===== config.mk =====
export PLATFORM = asap7
export DESIGN_NAME = scan_sync_tracker
export DESIGN_NICKNAME = d
export VERILOG_FILES = /design/src/rtl/scan_sync_tracker.sv
export SDC_FILE = /design/constraint.sdc
export NUM_CORES = 1
export LEC_CHECK = 0
export BUFFER_PORTS_ARGS = -buffer_cell BUFx2_ASAP7_75t_R
export CAP_MARGIN = 20
export CORE_ASPECT_RATIO = 0.6
export CORE_MARGIN = 1
export CORE_UTILIZATION = 63
export CORNER = TC
export DETAILED_ROUTE_END_ITERATION = 7
export PLACE_DENSITY_LB_ADDON = 0.3
export SYNTH_ARGS = -nofsm -noshare
export SYNTH_HDL_FRONTEND = slang
export SYNTH_SLANG_ARGS = --single-unit

===== constraint.sdc =====
# times in ps, capacitances in fF
create_clock -name clk -period 1240 [get_ports clk]
set_clock_uncertainty 10 [all_clocks]
set_input_delay 248 -clock clk [delete_from_list [all_inputs] [get_ports clk]]
set_output_delay 248 -clock clk [all_outputs]
set_load 2 [all_outputs]

===== src/rtl/scan_sync_tracker.sv =====
// Scanner sync conditioner: synchronises the raw sync line, validates half-scan
// boundaries, keeps the free-running timestamp and per-direction IIR averages.
module scan_sync_tracker #(
  parameter logic [31:0] TIME_INIT  = 32'd0,
  parameter logic [31:0] MIN_HALF   = 32'd1000,
  parameter logic [31:0] MAX_HALF   = 32'd1_000_000,
  parameter int unsigned AVG_SHIFT  = 4,
  parameter int unsigned TOL_SHIFT  = 3,
  parameter int unsigned LOCK_COUNT = 8
) (
  input  logic        clk,
  input  logic        reset_n,
  input  logic        i_scan_sync_raw,
  output logic [31:0] o_sig_time,
  output logic        o_sync_start,
  output logic        o_dir,
  output logic [31:0] o_afll_ltr,
  output logic [31:0] o_afll_rtl,
  output logic        o_locked,
  output logic [15:0] o_glitch_count
);

  typedef enum logic [1:0] {S_IDLE, S_ACQUIRE, S_LOCKED} state_t;

  state_t           r_state, w_state_nx;
  logic             r_sync1, r_sync_s, r_sync_d;
  logic [31:0]      r_time, r_last_edge;
  logic             r_acc_level, r_dir, r_sync_start;
  logic [15:0]      r_glitch_count;
  logic [1:0]       r_seed, w_seed_nx;
  logic [7:0]       r_good, w_good_nx;
  logic [1:0][31:0] r_avg, w_avg_nx;

  logic               w_edge, w_new_lvl, w_accept, w_glitch, w_timeout, w_big, w_intol;
  logic [31:0]        w_interval, w_avg_cur, w_iir;
  logic signed [32:0] w_diff, w_iir_step;
  logic [32:0]        w_absdiff;

  assign w_edge     = r_sync_s ^ r_sync_d;
  assign w_interval = r_time - r_last_edge;
  assign w_new_lvl  = r_sync_s != r_acc_level;
  assign w_accept   = w_edge && ((r_state == S_IDLE) || (w_new_lvl && w_interval >= MIN_HALF));
  assign w_glitch   = w_edge && (r_state != S_IDLE) && w_new_lvl && (w_interval < MIN_HALF);
  assign w_timeout  = !w_edge && (r_state != S_IDLE) && (w_interval > MAX_HALF);
  assign w_big      = w_interval > MAX_HALF;

  // Index 0 = LTR, 1 = RTL; the half that just ended matches the new level.
  assign w_avg_cur  = r_avg[r_sync_s];
  assign w_diff     = $signed({1'b0, w_interval}) - $signed({1'b0, w_avg_cur});
  assign w_absdiff  = w_diff[32] ? 33'(-w_diff) : 33'(w_diff);
  assign w_intol    = w_absdiff <= {1'b0, w_avg_cur >> TOL_SHIFT};
  assign w_iir_step = w_diff >>> AVG_SHIFT;
  assign w_iir      = w_avg_cur + 32'(w_iir_step);

  always_comb begin
    w_state_nx = r_state;
    w_seed_nx  = r_seed;
    w_good_nx  = r_good;
    w_avg_nx   = r_avg;
    if (w_accept) begin
      unique case (r_state)
        S_IDLE: w_state_nx = S_ACQUIRE;
        S_ACQUIRE: begin
          if (w_big) begin
            w_seed_nx = '0;
            w_good_nx = '0;
          end else if (!r_seed[r_sync_s]) begin
            w_avg_nx[r_sync_s]  = w_interval;
            w_seed_nx[r_sync_s] = 1'b1;
          end else if (w_intol) begin
            w_avg_nx[r_sync_s] = w_iir;
            w_good_nx          = r_good + 8'd1;
            if ((&r_seed) && ({24'd0, w_good_nx} >= LOCK_COUNT)) w_state_nx = S_LOCKED;
          end else begin
            w_avg_nx[r_sync_s] = w_interval;
            w_good_nx          = '0;
          end
        end
        S_LOCKED: begin
          // Losing lock keeps the averages; only an over-long half drops the seeds.
          if (w_big || !w_intol) begin
            w_state_nx = S_ACQUIRE;
            w_good_nx  = '0;
            if (w_big) w_seed_nx = '0;
          end else begin
            w_avg_nx[r_sync_s] = w_iir;
          end
        end
        default: w_state_nx = S_IDLE;
      endcase
    end else if (w_timeout) begin
      w_state_nx = S_IDLE;
      w_seed_nx  = '0;
      w_good_nx  = '0;
    end
  end

  always_ff @(posedge clk or negedge reset_n) begin
    if (!reset_n) begin
      r_sync1        <= 1'b0;
      r_sync_s       <= 1'b0;
      r_sync_d       <= 1'b0;
      r_time         <= TIME_INIT;
      r_last_edge    <= '0;
      r_acc_level    <= 1'b0;
      r_dir          <= 1'b0;
      r_sync_start   <= 1'b0;
      r_glitch_count <= '0;
      r_state        <= S_IDLE;
      r_seed         <= '0;
      r_good         <= '0;
      r_avg          <= '0;
    end else begin
      r_sync1      <= i_scan_sync_raw;
      r_sync_s     <= r_sync1;
      r_sync_d     <= r_sync_s;
      r_time       <= r_time + 32'd1;
      r_sync_start <= w_accept;
      r_state      <= w_state_nx;
      r_seed       <= w_seed_nx;
      r_good       <= w_good_nx;
      r_avg        <= w_avg_nx;
      if (w_accept) begin
        r_last_edge <= r_time;
        r_acc_level <= r_sync_s;
        r_dir       <= ~r_sync_s;
      end
      if (w_glitch && (r_glitch_count != 16'hFFFF)) r_glitch_count <= r_glitch_count + 16'd1;
    end
  end

  assign o_sig_time     = r_time;
  assign o_sync_start   = r_sync_start;
  assign o_dir          = r_dir;
  assign o_afll_ltr     = r_avg[0];
  assign o_afll_rtl     = r_avg[1];
  assign o_locked       = (r_state == S_LOCKED);
  assign o_glitch_count = r_glitch_count;

endmodule


======== Word-level counts from Yosys, hierarchy flattened ========
Index checks and enable logic that the tools add are counted.
word-level totals
  word-level logic and storage cells ...... 106
  flip-flop bits (word level) ............. 162
  output and inout bits ................... 115
  bits of input ports ..................... 3
operators by class
  reduce and logical (&&, ||, !) cells .... 23
  muxes and demuxes ....................... 37
  add/subtract/negate cells ............... 7
  magnitude comparators ................... 7
  bitwise operators ....................... 3
  eq/ne operators ......................... 15
operator list
  operator                                                             count
  two-way mux 64 bit                                                   4
  bitwise mux 64 bit                                                   2
  one-hot mux 64 bit (2 select lines)                                  1
  two-way mux 32 bit                                                   3
  two-way mux 8 bit                                                    6
  <= comparator 33 x 29 -> 1 bit                                       1
  two-way mux 33 bit                                                   1
  negation 33 bit                                                      1
  subtractor 32 x 32 -> 33 bit                                         1
  adder 32 x 1 -> 32 bit, second input constant                        1
  adder 32 bit                                                         1
  demux 32 bit (select 1 bit)                                          1
  greater-or-equal comparator 32 x 10 -> 1 bit, second input constant  1
  > comparator 32 x 20 -> 1 bit, second input constant                 1
  < comparator 32 x 10 -> 1 bit, second input constant                 1
  subtractor 32 bit                                                    1
  two-way mux 2 bit                                                    12
  adder 16 x 1 -> 16 bit, second input constant                        1
  != test 16 bit, second input constant                                1
  one-hot mux 8 bit (2 select lines)                                   1
  != test 3 bit, second input constant                                 4
  logical AND 1 bit                                                    10
  != test 3 x 2 -> 1 bit, second input constant                        3
  adder 8 x 1 -> 8 bit, second input constant                          1
  23 further kinds                                                     32

======== Depth between registers and ports, before layout ========
Gate-level depths: netlist of the first run.
  depth after elaboration ................. 11
  depth in mapped cells ................... 33
  gate-level depth less buffers ........... 27

======== Least setup slack after synthesis of the first run ========
Ideal clock, no wire load.
  kind .................................... register -> register
  start ................................... register r_time[0] (netlist: o_sig_time[0])
  end ..................................... register r_avg (netlist bit o_afll_rtl[10])
  cell stages (with the launch flop) ...... 27
  path slack .............................. 128.8 ps
  data required time ...................... 1204.5 ps
  clock period less this slack ............ 1111.2 ps
  arrival time ............................ 1075.7 ps
  buffers on the path ..................... 2
  setup time .............................. 25.5 ps
  cell sequence ........................... DFFASRHQNx1 AND2x2 FAx1 FAx1 INVx1 FAx1 AND3x1 AND2x2 AND3x1 NAND2x1 OR4x1 OR3x1 OR5x1 OR5x1 OR5x1 NAND3x1 AO21x2 AND5x1 AND5x1 OA31x2 NOR3x2 OA211x2 OA211x2 BUFx6f BUFx12f OA211x2 AOI21x1
on the way
  cells in the longest elaborated chain, start to end .. 9
  elaborated cells on any way between the ends .. 23
  classes of those cells .................. add/sub: 4; order compare: 3; eq/ne: 2; mux: 8; reduce/logical: 6
ends and longest elaborated chain
  what                                                                               RTL line  text
  from (decl)                                                                        27        logic [31:0] r_time, r_last_edge;
  from (signal assigned)                                                             117       r_time <= r_time + 32'd1;
  subtractor 32 bit (*)                                                              40        assign w_interval = r_time - r_last_edge;
  subtractor 32 x 32 -> 33 bit                                                       49        assign w_diff = $signed({1'b0, w_interval}) - $signed({1'b0, w_avg_cur});
  negation 33 bit                                                                    50        assign w_absdiff = w_diff[32] ? 33'(-w_diff) : 33'(w_diff);
  two-way mux 33 bit                                                                 50
  <= comparator 33 x 29 -> 1 bit                                                     51        assign w_intol = w_absdiff <= {1'b0, w_avg_cur >> TOL_SHIFT};
  two-way mux 64 bit / zero test 1 bit (equally long branches)                       70, 81
  two-way mux 64 bit / logical OR 1 bit (equally long branches)                      67, 81
  two-way mux 64 bit / != test 2 bit (equally long branches)                         --
  one-hot mux 64 bit (2 select lines) / AND reduction 4 bit (equally long branches)  --
  to (signal assigned)                                                               122       r_avg <= w_avg_nx;
  to (decl)                                                                          32        logic [1:0][31:0] r_avg, w_avg_nx;
Every way passes the cells marked *; elsewhere a longest branch is shown, timed or not. The select of a mux whose other input is x is not followed.
A chain may end at the register's enable or synchronous reset.

======== Worst setup path in the final report of the first run ========
  start ................................... register r_time[5] (netlist: o_sig_time[5])
  end ..................................... register r_avg (netlist bit o_afll_rtl[12])
The elaborated chain is that of the path after synthesis.

==> results of run 1 <==
[metrics by stage]
stage	area (µm²)	power [mW]	instances	hold WS, ps	worst slack (ps)
global route	299.5	1.843	2579	38.39	30.28
floorplan	285.3	1.451	2368	36.63	128.8
finish	299.5	1.795	2579	37.27	53.00
global placement	291.4	1.559	2545	37.87	59.79
detailed placement	291.4	1.579	2545	37.77	39.15
CTS	299.3	1.767	2577	37.37	42.78
[state kept, by name, summed over array words and instances (netlist names), 2 cells and up]
register,flops
r_last_edge,32
o_afll_ltr,32
r_seed,2
o_afll_rtl,32
r_good,8
o_sig_time,32
o_glitch_count,16
r_state,2
[path summary, 6_finish.rpt]
check / cells past startpoint / slack [ps] / from / end
worst max-delay path: 24 / 53 / o_sig_time[5]$_DFF_PN0_ / o_afll_rtl[12]$_DFFE_PN0P_
worst max register to register: 24 / 53 / o_sig_time[5]$_DFF_PN0_ / o_afll_rtl[12]$_DFFE_PN0P_
worst min-delay path: 1 / 37 / r_sync1$_DFF_PN0_ / r_sync_s$_DFF_PN0_
min in group asynchronous: 1 / 185 / reset_n / o_sig_time[5]$_DFF_PN0_
worst min register to register: 1 / 37 / r_sync1$_DFF_PN0_ / r_sync_s$_DFF_PN0_
max in group asynchronous: 2 / 869 / reset_n / o_afll_rtl[29]$_DFFE_PN0P_
[cells by family (layout without fill, tap and decap cells)]
family | after synthesis | after routing
and+or+nand+nor | 844 | 844
AOI/OAI and AO/OA | 633 | 633
buffers and inverters | 297 | 360
xor gates and xnor gates | 208 | 208
DFF | 162 | 162
adders and majority gates | 62 | 62
other | 1 | 162
[cell usage after synthesis (23+ instances only)]
cell / instances / area (µm²)
OR2x2_ASAP7_75t_R: 61 / 5.336
DFFASRHQNx1_ASAP7_75t_R: 162 / 61.41
INVx1_ASAP7_75t_R: 191 / 8.354
XOR2x2_ASAP7_75t_R: 30 / 4.811
AOI21x1_ASAP7_75t_R: 68 / 7.932
OR3x1_ASAP7_75t_R: 98 / 8.573
NAND3x1_ASAP7_75t_R: 23 / 3.689
AND3x1_ASAP7_75t_R: 88 / 7.698
OR4x1_ASAP7_75t_R: 49 / 5.001
BUFx2_ASAP7_75t_R: 80 / 5.832
NOR2x1_ASAP7_75t_R: 62 / 5.424
OA211x2_ASAP7_75t_R: 70 / 8.165
AND2x2_ASAP7_75t_R: 191 / 16.71
AND4x1_ASAP7_75t_R: 56 / 5.715
OAI21x1_ASAP7_75t_R: 47 / 5.482
AO21x1_ASAP7_75t_R: 155 / 13.56
MAJx2_ASAP7_75t_R: 58 / 7.611
XNOR2x2_ASAP7_75t_R: 176 / 28.23
AO22x1_ASAP7_75t_R: 26 / 3.412
OA21x2_ASAP7_75t_R: 110 / 11.23
AO211x2_ASAP7_75t_R: 25 / 5.832
NAND2x1_ASAP7_75t_R: 153 / 13.38
AND5x1_ASAP7_75t_R: 23 / 2.683
[worst max-delay path: cells and delay by family, from the launching register on]
family	cells	cell delay, ps
compound gates	14	611
xor+xnor	3	168
buf+inv	1	45
flops	1	80
simple gates	6	224
[power breakdown]
part | switching [mW] | internal [mW]
Combinational | 0.765 | 0.689
Sequential | 0.0266 | 0.130
Clock | 0.0782 | 0.107
[per-layer routing]
layer / wire [µm] / GRT usage / part of all wire
M7: 0 / 0 / 0
M6: 16 / 0.001707 / 0.0023
M5: 84 / 0.01722 / 0.012
M4: 1339 / 0.08551 / 0.19
M3: 2835 / 0.2489 / 0.41
M2: 2611 / 0.3933 / 0.38
[final cells by class]
cell class / count / share of cell area
tap: 148 / 0.01441
inverter: 197 / 0.02916
tie: 162 / 0.02366
sequential: 162 / 0.2051
clock buffer: 20 / 0.01957
timing repair buffer: 131 / 0.03286
multi-input combinational: 1747 / 0.6685
clock inverter: 12 / 0.006719
==> results_dict.tcl, run 1 <==
set metrics [dict create \
    final.period_utilization 0.9573 \
    tns_ps 0 \
    tritoncts.num_buffers 17 \
    min_period_ps 1187 \
    placementRows 59 \
    number_of_buffers_added_to_fix_hold_violations_after_cts 0 \
    num_antenna_cells 0 \
    syn_area_um2 278.2 \
    dominantRegCellSynth "DFFASRHQNx1_ASAP7_75t_R" \
    portBuffers 117 \
    drt_wl_total_mm 6.888 \
    path_cells "XNOR2x2, AND2x2, AO32x1, OA211x2, AO21x1, AO21x1, AO21x1, XOR2x2, XNOR2x2, AND3x1, OA21x2, OAI21x1, BUFx3, AND4x1, OA21x2, OA222x2, AND5x1, AND5x1, OA31x2, NOR3x2, OA211x2, OA211x2, OA211x2, AOI21x1" \
    critPathArrivalTime_ps 1238 \
    ys_warn_count 1 \
    tritoncts "done" \
    num-nets-final 2425 \
    crit_path_top_delay_cell "DFFASRHQNx1_ASAP7_75t_R" \
    fmaxAchievable_mhz 842.5 \
    max-cap-violations 0 \
    max-slew-margin-rel 0.2795 \
    most-common-layout-cells "AND2x2_ASAP7_75t_R (191), INVx1_ASAP7_75t_R (190), XNOR2x2_ASAP7_75t_R (176)" \
    floorplan.initialDensity 0.6456 \
    root_buffer "BUFx8_ASAP7_75t_R" \
    worst_skew_pair.late_latency_ps 86 \
    design.core.area_um2 431.0 \
    timing.critical_path.mode_cell "OA211x2_ASAP7_75t_R" \
    vias_per_cell 8.793 \
    filler_cell_count 2316 \
    ir_drop_v 0.002635 \
    area.sequential_um2 61.41 \
    boundaryPins 118 \
    post_cts_resized 0 \
    critPathLaunchType "register" \
    syn-instance-count 2207 \
    final_antenna_net_count 0 \
    overflow 0 \
    worst_slew_pin_slew_ps 230.6 \
    gp_congestion 0.6463 \
    rsz_0062_raised_after_global_routing "false" \
    post-cts-setup-buffers 0 \
    synth_comb_area_leader "simple AND/OR/NAND/NOR gates" \
    total_routing_resource_utilization_after_global_routing 0.1503 \
    cts_max_level 4 \
    simple_logic_cell_fraction_of_the_synthesized_area 0.2867 \
    routed-via-count 22680 \
    finalHoldViolCount 0 \
    critical-path-max-stage-delay_ps 80 \
    run_status "completed" \
    drc 0 \
    parity_gate_share_of_the_synthesized_area_counting_xor_and_xnor_cells 0.1200 \
    crit_fanout 23 \
    multiInputGateArea_um2 200.2 \
    post-dp-hpwl_mm 5.515 \
    largest_net_degree_at_the_start_of_global_routing 66 \
    synth_seq_cells 162 \
    yosysSeqAreaShare 0.2207 \
    synthAdderAreaFrac 0.03029 \
    drt_iter0_drc 592 \
    min_path_type "register to register" \
    die_area_um2 532.5 \
    worst-endpoint-required_ps 1291 \
    dr.pass1.iters 4 \
    final_core_util 0.6948 \
    synth_compound_gate_area_share 0.2825 \
    kind_of_end_point_of_the_critical_path "register" \
    grt_first_pass_wirelength_mm 10.47 \
    maxSlewViolCount 0 \
    die_x_um 29.13 \
    drive_gt1_frac 0.3871 \
    critical_path_class "register to register" \
    path_clk_slew_ps 16 \
    cellLeakagePower_nw 235.8 \
    route.detailed.wl_per_inst_um 2.671 \
    layout_commonest_cell "AND2x2_ASAP7_75t_R" \
    grt_pass1_vias 19310 \
    clockBufferDepth 2 \
    yosys.cell_types.count 49 \
    area.growth.synth_to_final_pct 7.624 \
    synth.avg_cell_area_um2 0.1261 \
    power_per_cell_area_nw_per_um2 5995 \
    die_h_um 18.28 \
    clock_sinks 162 \
    synth_async_sr_flop_share 1.000 \
    setup_violations 0 \
]
Note: power is estimated with default switching activity, not from simulation.
==> run 2: changes to the inputs <==
Settings changed: RECOVER_POWER set to 50.
==> results_dict.tcl, run 2 (synthesis gave the netlist of run 1 again) <==
set metrics [dict create \
    critical_path_class "register to register" \
    dr.pass1.iters 4 \
    post-dp-hpwl_mm 5.515 \
    worst-endpoint-required_ps 1291 \
    kind_of_end_point_of_the_critical_path "register" \
    gp_congestion 0.6463 \
    critPathArrivalTime_ps 1231 \
    routed-via-count 22800 \
    rsz_0062_raised_after_global_routing "false" \
    most-common-layout-cells "AND2x2_ASAP7_75t_R (191), INVx1_ASAP7_75t_R (190), XNOR2x2_ASAP7_75t_R (176)" \
    area.growth.synth_to_final_pct 7.603 \
    hold_path_startpoint "r_sync1$_DFF_PN0_" \
    run_status "completed" \
    num-nets-final 2425 \
    drc 0 \
    crit_fanout 23 \
    min_period_ps 1180 \
    cpLargestDelayFamily "compound AO/OA/AOI/OAI gates" \
    max-slew-margin-rel 0.05553 \
    max-cap-violations 0 \
    ir_drop_v 0.002637 \
    tritoncts "done" \
    critical-path-max-stage-delay_ps 76 \
    clock_sinks 162 \
    die_x_um 29.13 \
    number_of_buffers_added_to_fix_hold_violations_after_cts 0 \
    worst_slew_pin_slew_ps 302.2 \
    placementRows 59 \
    r2r-end "o_afll_rtl[12]$_DFFE_PN0P_" \
    portBuffers 117 \
    cell_count_after_placement 2545 \
    dr_wl_m4_mm 1.384 \
    timing.critical_path.mode_cell "OA211x2_ASAP7_75t_R" \
    setup_violations 0 \
    routed-wl-m3_mm 2.823 \
    critPathLaunchType "register" \
    final_antenna_net_count 0 \
    design.core.area_um2 431.0 \
    drt_iter0_drc 602 \
    largest_net_degree_at_the_start_of_global_routing 66 \
    min_path_cells 1 \
    reg2reg_slack_ps 60 \
    post_cts_resized 0 \
    min_path_type "register to register" \
    fmaxAchievable_mhz 847.3 \
    p_total_mw 1.795 \
    maxSlewViolCount 0 \
    finalHoldViolCount 0 \
    grt_first_pass_wirelength_mm 10.47 \
    worstRegToRegCells 26 \
    boundaryPins 118 \
    power_per_cell_area_nw_per_um2 5997 \
    final_core_util 0.6947 \
    root_buffer "BUFx8_ASAP7_75t_R" \
    post-cts-setup-buffers 0 \
    cts_max_level 4 \
    worst_skew_pair.late_latency_ps 87 \
    drive_gt1_frac 0.3871 \
    r2r-start "r_sync_s$_DFF_PN0_" \
    holdPathEnd "r_sync_s$_DFF_PN0_" \
    total_routing_resource_utilization_after_global_routing 0.1503 \
    num_antenna_cells 0 \
    drt_wl_total_mm 6.885 \
    cellLeakagePower_nw 235.7 \
    path_clk_slew_ps 16 \
    m2Wirelength_mm 2.570 \
    die_area_um2 532.5 \
    die_h_um 18.28 \
    tns_ps 0 \
    dp_worst_setup_slack_ps 39.15 \
    floorplan.initialDensity 0.6456 \
    clockBufferDepth 2 \
    crit_path_top_delay_cell "DFFASRHQNx1_ASAP7_75t_R" \
    layout_commonest_cell "AND2x2_ASAP7_75t_R" \
    vias_per_cell 8.841 \
    grt_pass1_vias 19310 \
    tritoncts.num_buffers 17 \
    final.period_utilization 0.9518 \
    fin_cells 2579 \
    final_critical_path_setup_slack_ps 59.78 \
    critPathBufInv 2 \
    route.detailed.wl_per_inst_um 2.670 \
    overflow 0 \
]
run 2: final cells by class:
cell class / count / area [µm²]
fill: 2316 / 131.6
sequential: 162 / 61.41
clock inverter: 12 / 2.012
timing repair buffer: 131 / 9.783
tap: 148 / 4.316
clock buffer: 20 / 5.861
tie: 162 / 7.086
inverter: 197 / 8.733
multi-input combinational: 1747 / 200.2
run 2: metrics by stage:
| step | hold slack (ps) | cell area [µm²] |
|---|---|---|
| floorplan | 36.63 | 285.3 |
| global placement | 37.87 | 291.4 |
| detailed placement | 37.77 | 291.4 |
| CTS | 37.37 | 299.3 |
| global route | 38.39 | 299.4 |
| finish | 37.06 | 299.4 |
run 2: power breakdown:
| part | switching [mW] | total [mW] | internal [mW] |
|---|---|---|---|
| registers | 0.0266 | 0.156 | 0.130 |
| clock network | 0.0781 | 0.185 | 0.107 |
| logic | 0.765 | 1.45 | 0.689 |
| total | 0.870 | 1.80 | 0.925 |
run 2: worst max-delay path by stage:
| stage | start | to | slack (ps) | cells past startpoint |
|---|---|---|---|---|
| 5_1_grt | r_last_edge[1]$_DFFE_PN0P_ | o_afll_rtl[12]$_DFFE_PN0P_ | 30 | 25 |
| 2_1_floorplan | o_sig_time[0]$_DFF_PN0_ | o_afll_rtl[10]$_DFFE_PN0P_ | 129 | 26 |
| 3_5_place_dp | o_sig_time[0]$_DFF_PN0_ | o_afll_rtl[12]$_DFFE_PN0P_ | 39 | 25 |
| 6_report | r_sync_s$_DFF_PN0_ | o_afll_rtl[12]$_DFFE_PN0P_ | 60 | 26 |
| 3_3_place_gp | o_sig_time[0]$_DFF_PN0_ | o_afll_rtl[12]$_DFFE_PN0P_ | 60 | 25 |
| 4_1_cts | o_sig_time[0]$_DFF_PN0_ | o_afll_rtl[12]$_DFFE_PN0P_ | 43 | 25 |
run 2: per-layer routing:
metal,GRT usage,vias to the layer above,share of wire
M7,0,-,0
M6,0.001707,0,0.0022
M2,0.3933,12210,0.37
M3,0.2489,2249,0.41
M1,-,8161,-
M5,0.01722,11,0.013
M4,0.08551,171,0.20
run 2: worst reg2reg max path, stage by stage, from the launching register on:
cell and delay (ps):
DFFASRHQNx1_ASAP7_75t_R 76, INVx2_ASAP7_75t_R 46, AO21x1_ASAP7_75t_R 54, OR2x2_ASAP7_75t_R 37, FAx1_ASAP7_75t_R 21, INVx1_ASAP7_75t_R 25, FAx1_ASAP7_75t_R 33, AO211x2_ASAP7_75t_R 31
AO21x1_ASAP7_75t_R 24, OA211x2_ASAP7_75t_R 37, OA31x2_ASAP7_75t_R 34, OAI21x1_ASAP7_75t_R 32, AO221x1_ASAP7_75t_R 64, AO21x1_ASAP7_75t_R 54, XNOR2x2_ASAP7_75t_R 60, OR5x1_ASAP7_75t_R 70
NOR3x1_ASAP7_75t_R 40, AND5x1_ASAP7_75t_R 49, OA31x2_ASAP7_75t_R 30, OA211x2_ASAP7_75t_R 30, AND5x1_ASAP7_75t_R 48, OA31x2_ASAP7_75t_R 40, NOR3x2_ASAP7_75t_R 20, OA211x2_ASAP7_75t_R 40
OA211x2_ASAP7_75t_R 67, OA211x2_ASAP7_75t_R 71, AOI21x1_ASAP7_75t_R 14
==> run 3: changes to the inputs <==
Settings changed: ABC_AREA set to 1, CORE_UTILIZATION 63 to 64.
==> results_dict.tcl, run 3 <==
set metrics [dict create \
    ys_warn_count 1 \
    synth_async_sr_flop_share 1.000 \
    rsz_0062_raised_after_global_routing "false" \
    synth_seq_cells 162 \
    die_h_um 19.32 \
    path_clk_slew_ps 17 \
    simple_logic_cell_fraction_of_the_synthesized_area 0.3703 \
    synth_area_leader_cell "DFFASRHQNx1_ASAP7_75t_R" \
    most-common-layout-cells "NAND2x1_ASAP7_75t_R (508), NOR2x1_ASAP7_75t_R (405), INVx1_ASAP7_75t_R (391)" \
    clockBufferDepth 2 \
    fmaxAchievable_mhz 839.4 \
    drc 0 \
    min_period_ps 1191 \
    critical_path_class "register to register" \
    run_status "finished, violations left" \
    most_used_standard_cells_in_the_synthesized_netlist "NAND2x1_ASAP7_75t_R (507), NOR2x1_ASAP7_75t_R (405), INVx1_ASAP7_75t_R (392)" \
    worst-endpoint-required_ps 1294 \
    vias_per_cell 7.601 \
    yosysSeqAreaShare 0.1920 \
    yosysMostFrequentCell "NAND2x1_ASAP7_75t_R" \
    num-nets-final 3085 \
    die_x_um 30.86 \
    area.growth.synth_to_final_pct 7.143 \
    netlist_top_cells_area "DFFASRHQNx1_ASAP7_75t_R (19%), NAND2x1_ASAP7_75t_R (14%), NOR2x1_ASAP7_75t_R (11%)" \
    setup_violations 0 \
    min_path_type "register to register" \
    synthAdderAreaFrac 0.006245 \
    drt_wl_total_mm 7.289 \
    grt_pass1_vias 21920 \
    crit_fanout 33 \
    critPathLaunchType "register" \
    synth_compound_gate_area_share 0.2531 \
    drt_iter0_drc 397 \
    final.period_utilization 0.9608 \
    num_antenna_cells 0 \
    finalHoldViolCount 0 \
    placementRows 63 \
    syn-instance-count 2835 \
    root_buffer "BUFx8_ASAP7_75t_R" \
    worst_skew_pair.late_latency_ps 91 \
    crit_path_top_delay_cell "FAx1_ASAP7_75t_R" \
    route.detailed.wl_per_inst_um 2.243 \
    boundaryPins 118 \
    yosys.cell_types.count 43 \
    synth.avg_cell_area_um2 0.1128 \
    floorplan.initialDensity 0.6533 \
    dp_worst_setup_slack_ps 21.98 \
    tritoncts.num_buffers 17 \
    whs_ps 37.38 \
    worst_slew_pin_slew_ps 449.3 \
    failing_checks "max-slew violations" \
    critPathArrivalTime_ps 1246 \
    syn_area_um2 319.8 \
    largest_net_degree_at_the_start_of_global_routing 87 \
    synth_comb_area_leader "simple AND/OR/NAND/NOR gates" \
    tritoncts "done" \
    portBuffers 117 \
    max-cap-violations 0 \
    die_area_um2 596.1 \
    max-slew-margin-rel -0.4042 \
    fin_cells 3249 \
    number_of_buffers_added_to_fix_hold_violations_after_cts 0 \
    post-dp-hpwl_mm 6.201 \
    final_critical_path_setup_slack_ps 48.62 \
    drive_gt1_frac 0.2164 \
    gp_congestion 0.6548 \
    yosys.area.top_type_share 0.1920 \
    total_routing_resource_utilization_after_global_routing 0.1479 \
    kind_of_end_point_of_the_critical_path "register" \
    dominantRegCellSynth "DFFASRHQNx1_ASAP7_75t_R" \
    parity_gate_share_of_the_synthesized_area_counting_xor_and_xnor_cells 0.09778 \
    dr.pass1.iters 4 \
    timing.critical_path.mode_cell "NOR2x1_ASAP7_75t_R" \
    design.core.area_um2 489.6 \
    maxSlewViolCount 85 \
    critical-path-max-stage-delay_ps 90 \
    layout_commonest_cell "NAND2x1_ASAP7_75t_R" \
    tns_ps 0 \
    final_antenna_net_count 0 \
    cts_max_level 4 \
    clock_sinks 162 \
    routed-via-count 24700 \
    overflow 0 \
    cell_count_after_placement 3208 \
    grt_first_pass_wirelength_mm 11.28 \
]
## run 3: cell count changes after synthesis, moves of 58 or more
cell / previous run / this run
AND2x2_ASAP7_75t_R: 191 / 125
AOI21x1_ASAP7_75t_R: 68 / 247
INVx1_ASAP7_75t_R: 191 / 392
NAND2x1_ASAP7_75t_R: 153 / 507
NOR2x1_ASAP7_75t_R: 62 / 405
OA211x2_ASAP7_75t_R: 70 / 1
OAI21x1_ASAP7_75t_R: 47 / 261
OR2x2_ASAP7_75t_R: 61 / 3
OR3x1_ASAP7_75t_R: 98 / 11
XNOR2x2_ASAP7_75t_R: 176 / 39
XOR2x2_ASAP7_75t_R: 30 / 156
## run 3: kinds of logic (layout without fill, tap and decap cells)
| group | count (synthesis) | in the layout |
|---|---|---|
| XOR/XNOR | 195 | 195 |
| buffers and inverters | 493 | 587 |
| AND/OR/NAND/NOR | 1243 | 1244 |
| other | 1 | 162 |
| flip-flops | 162 | 162 |
| AO/OA/AOI/OAI | 728 | 728 |
| adder cells (fa/ha/maj) | 13 | 13 |
## run 3: path summary, 6_finish.rpt
check,startpoint,endpoint,slack [ps],depth (start not counted)
min in group asynchronous,reset_n,o_sig_time[6]$_DFF_PN0_,171,1
setup reg to reg,o_sig_time[0]$_DFF_PN0_,o_afll_ltr[3]$_DFFE_PN0P_,49,32
hold / removal,r_sync1$_DFF_PN0_,r_sync_s$_DFF_PN0_,37,1
hold reg to reg,r_sync1$_DFF_PN0_,r_sync_s$_DFF_PN0_,37,1
max in group asynchronous,reset_n,r_state[0]$_DFFE_PN0P_,772,2
setup / recovery,o_sig_time[0]$_DFF_PN0_,o_afll_ltr[3]$_DFFE_PN0P_,49,32
## run 3: metrics by stage
step / util / area [µm²]
floorplan: - / 326.9
global placement: 0.6837 / 334.7
detailed placement: 0.6837 / 334.7
CTS: 0.6993 / 342.4
global route: 0.7000 / 342.7
finish: 0.7000 / 342.7
## run 3: layout make-up
| type | count | area (µm²) |
|---|---|---|
| clock buffers | 24 | 6.211 |
| well taps | 158 | 4.607 |
| clock inverters | 8 | 1.021 |
| fillers | 2612 | 146.9 |
| inverters | 414 | 18.53 |
| flip-flops and latches | 162 | 61.41 |
| tie cells | 162 | 7.086 |
| repair buffers | 141 | 11.07 |
| multi-input cells | 2180 | 232.8 |
## run 3: timing repair
item	in CTS	in global routing
setup buffers	4	4
endpoints found under the setup margin	10	63
cloned	0	1
pin swaps	1	2
resized for setup	1	0
## run 3: worst max-delay path: cells and delay by family, from the launching register on
kind | cells | cell delay, ps
buffers and inverters | 4 | 152
adders and majority gates | 3 | 200
AOI/OAI and AO/OA | 6 | 158
and+or+nand+nor | 19 | 526
DFF | 1 | 89
## run 3: layer usage
| metal | wire length [µm] | share of wire | vias up | GRT usage |
|---|---|---|---|---|
| M1 | - | - | 9300 | - |
| M2 | 2867 | 0.39 | 13360 | 0.3868 |
| M3 | 3107 | 0.43 | 1882 | 0.2610 |
| M4 | 1198 | 0.16 | 147 | 0.05773 |
| M5 | 112 | 0.015 | 6 | 0.02004 |
| M6 | 0 | 0 | 4 | 0 |
| M7 | 4 | 0.00055 | - | 0 |
Power of run 3 is left out: the tool's default activity adds up to more than one toggle a clock period on the data nets, which glitch-free logic cannot reach.
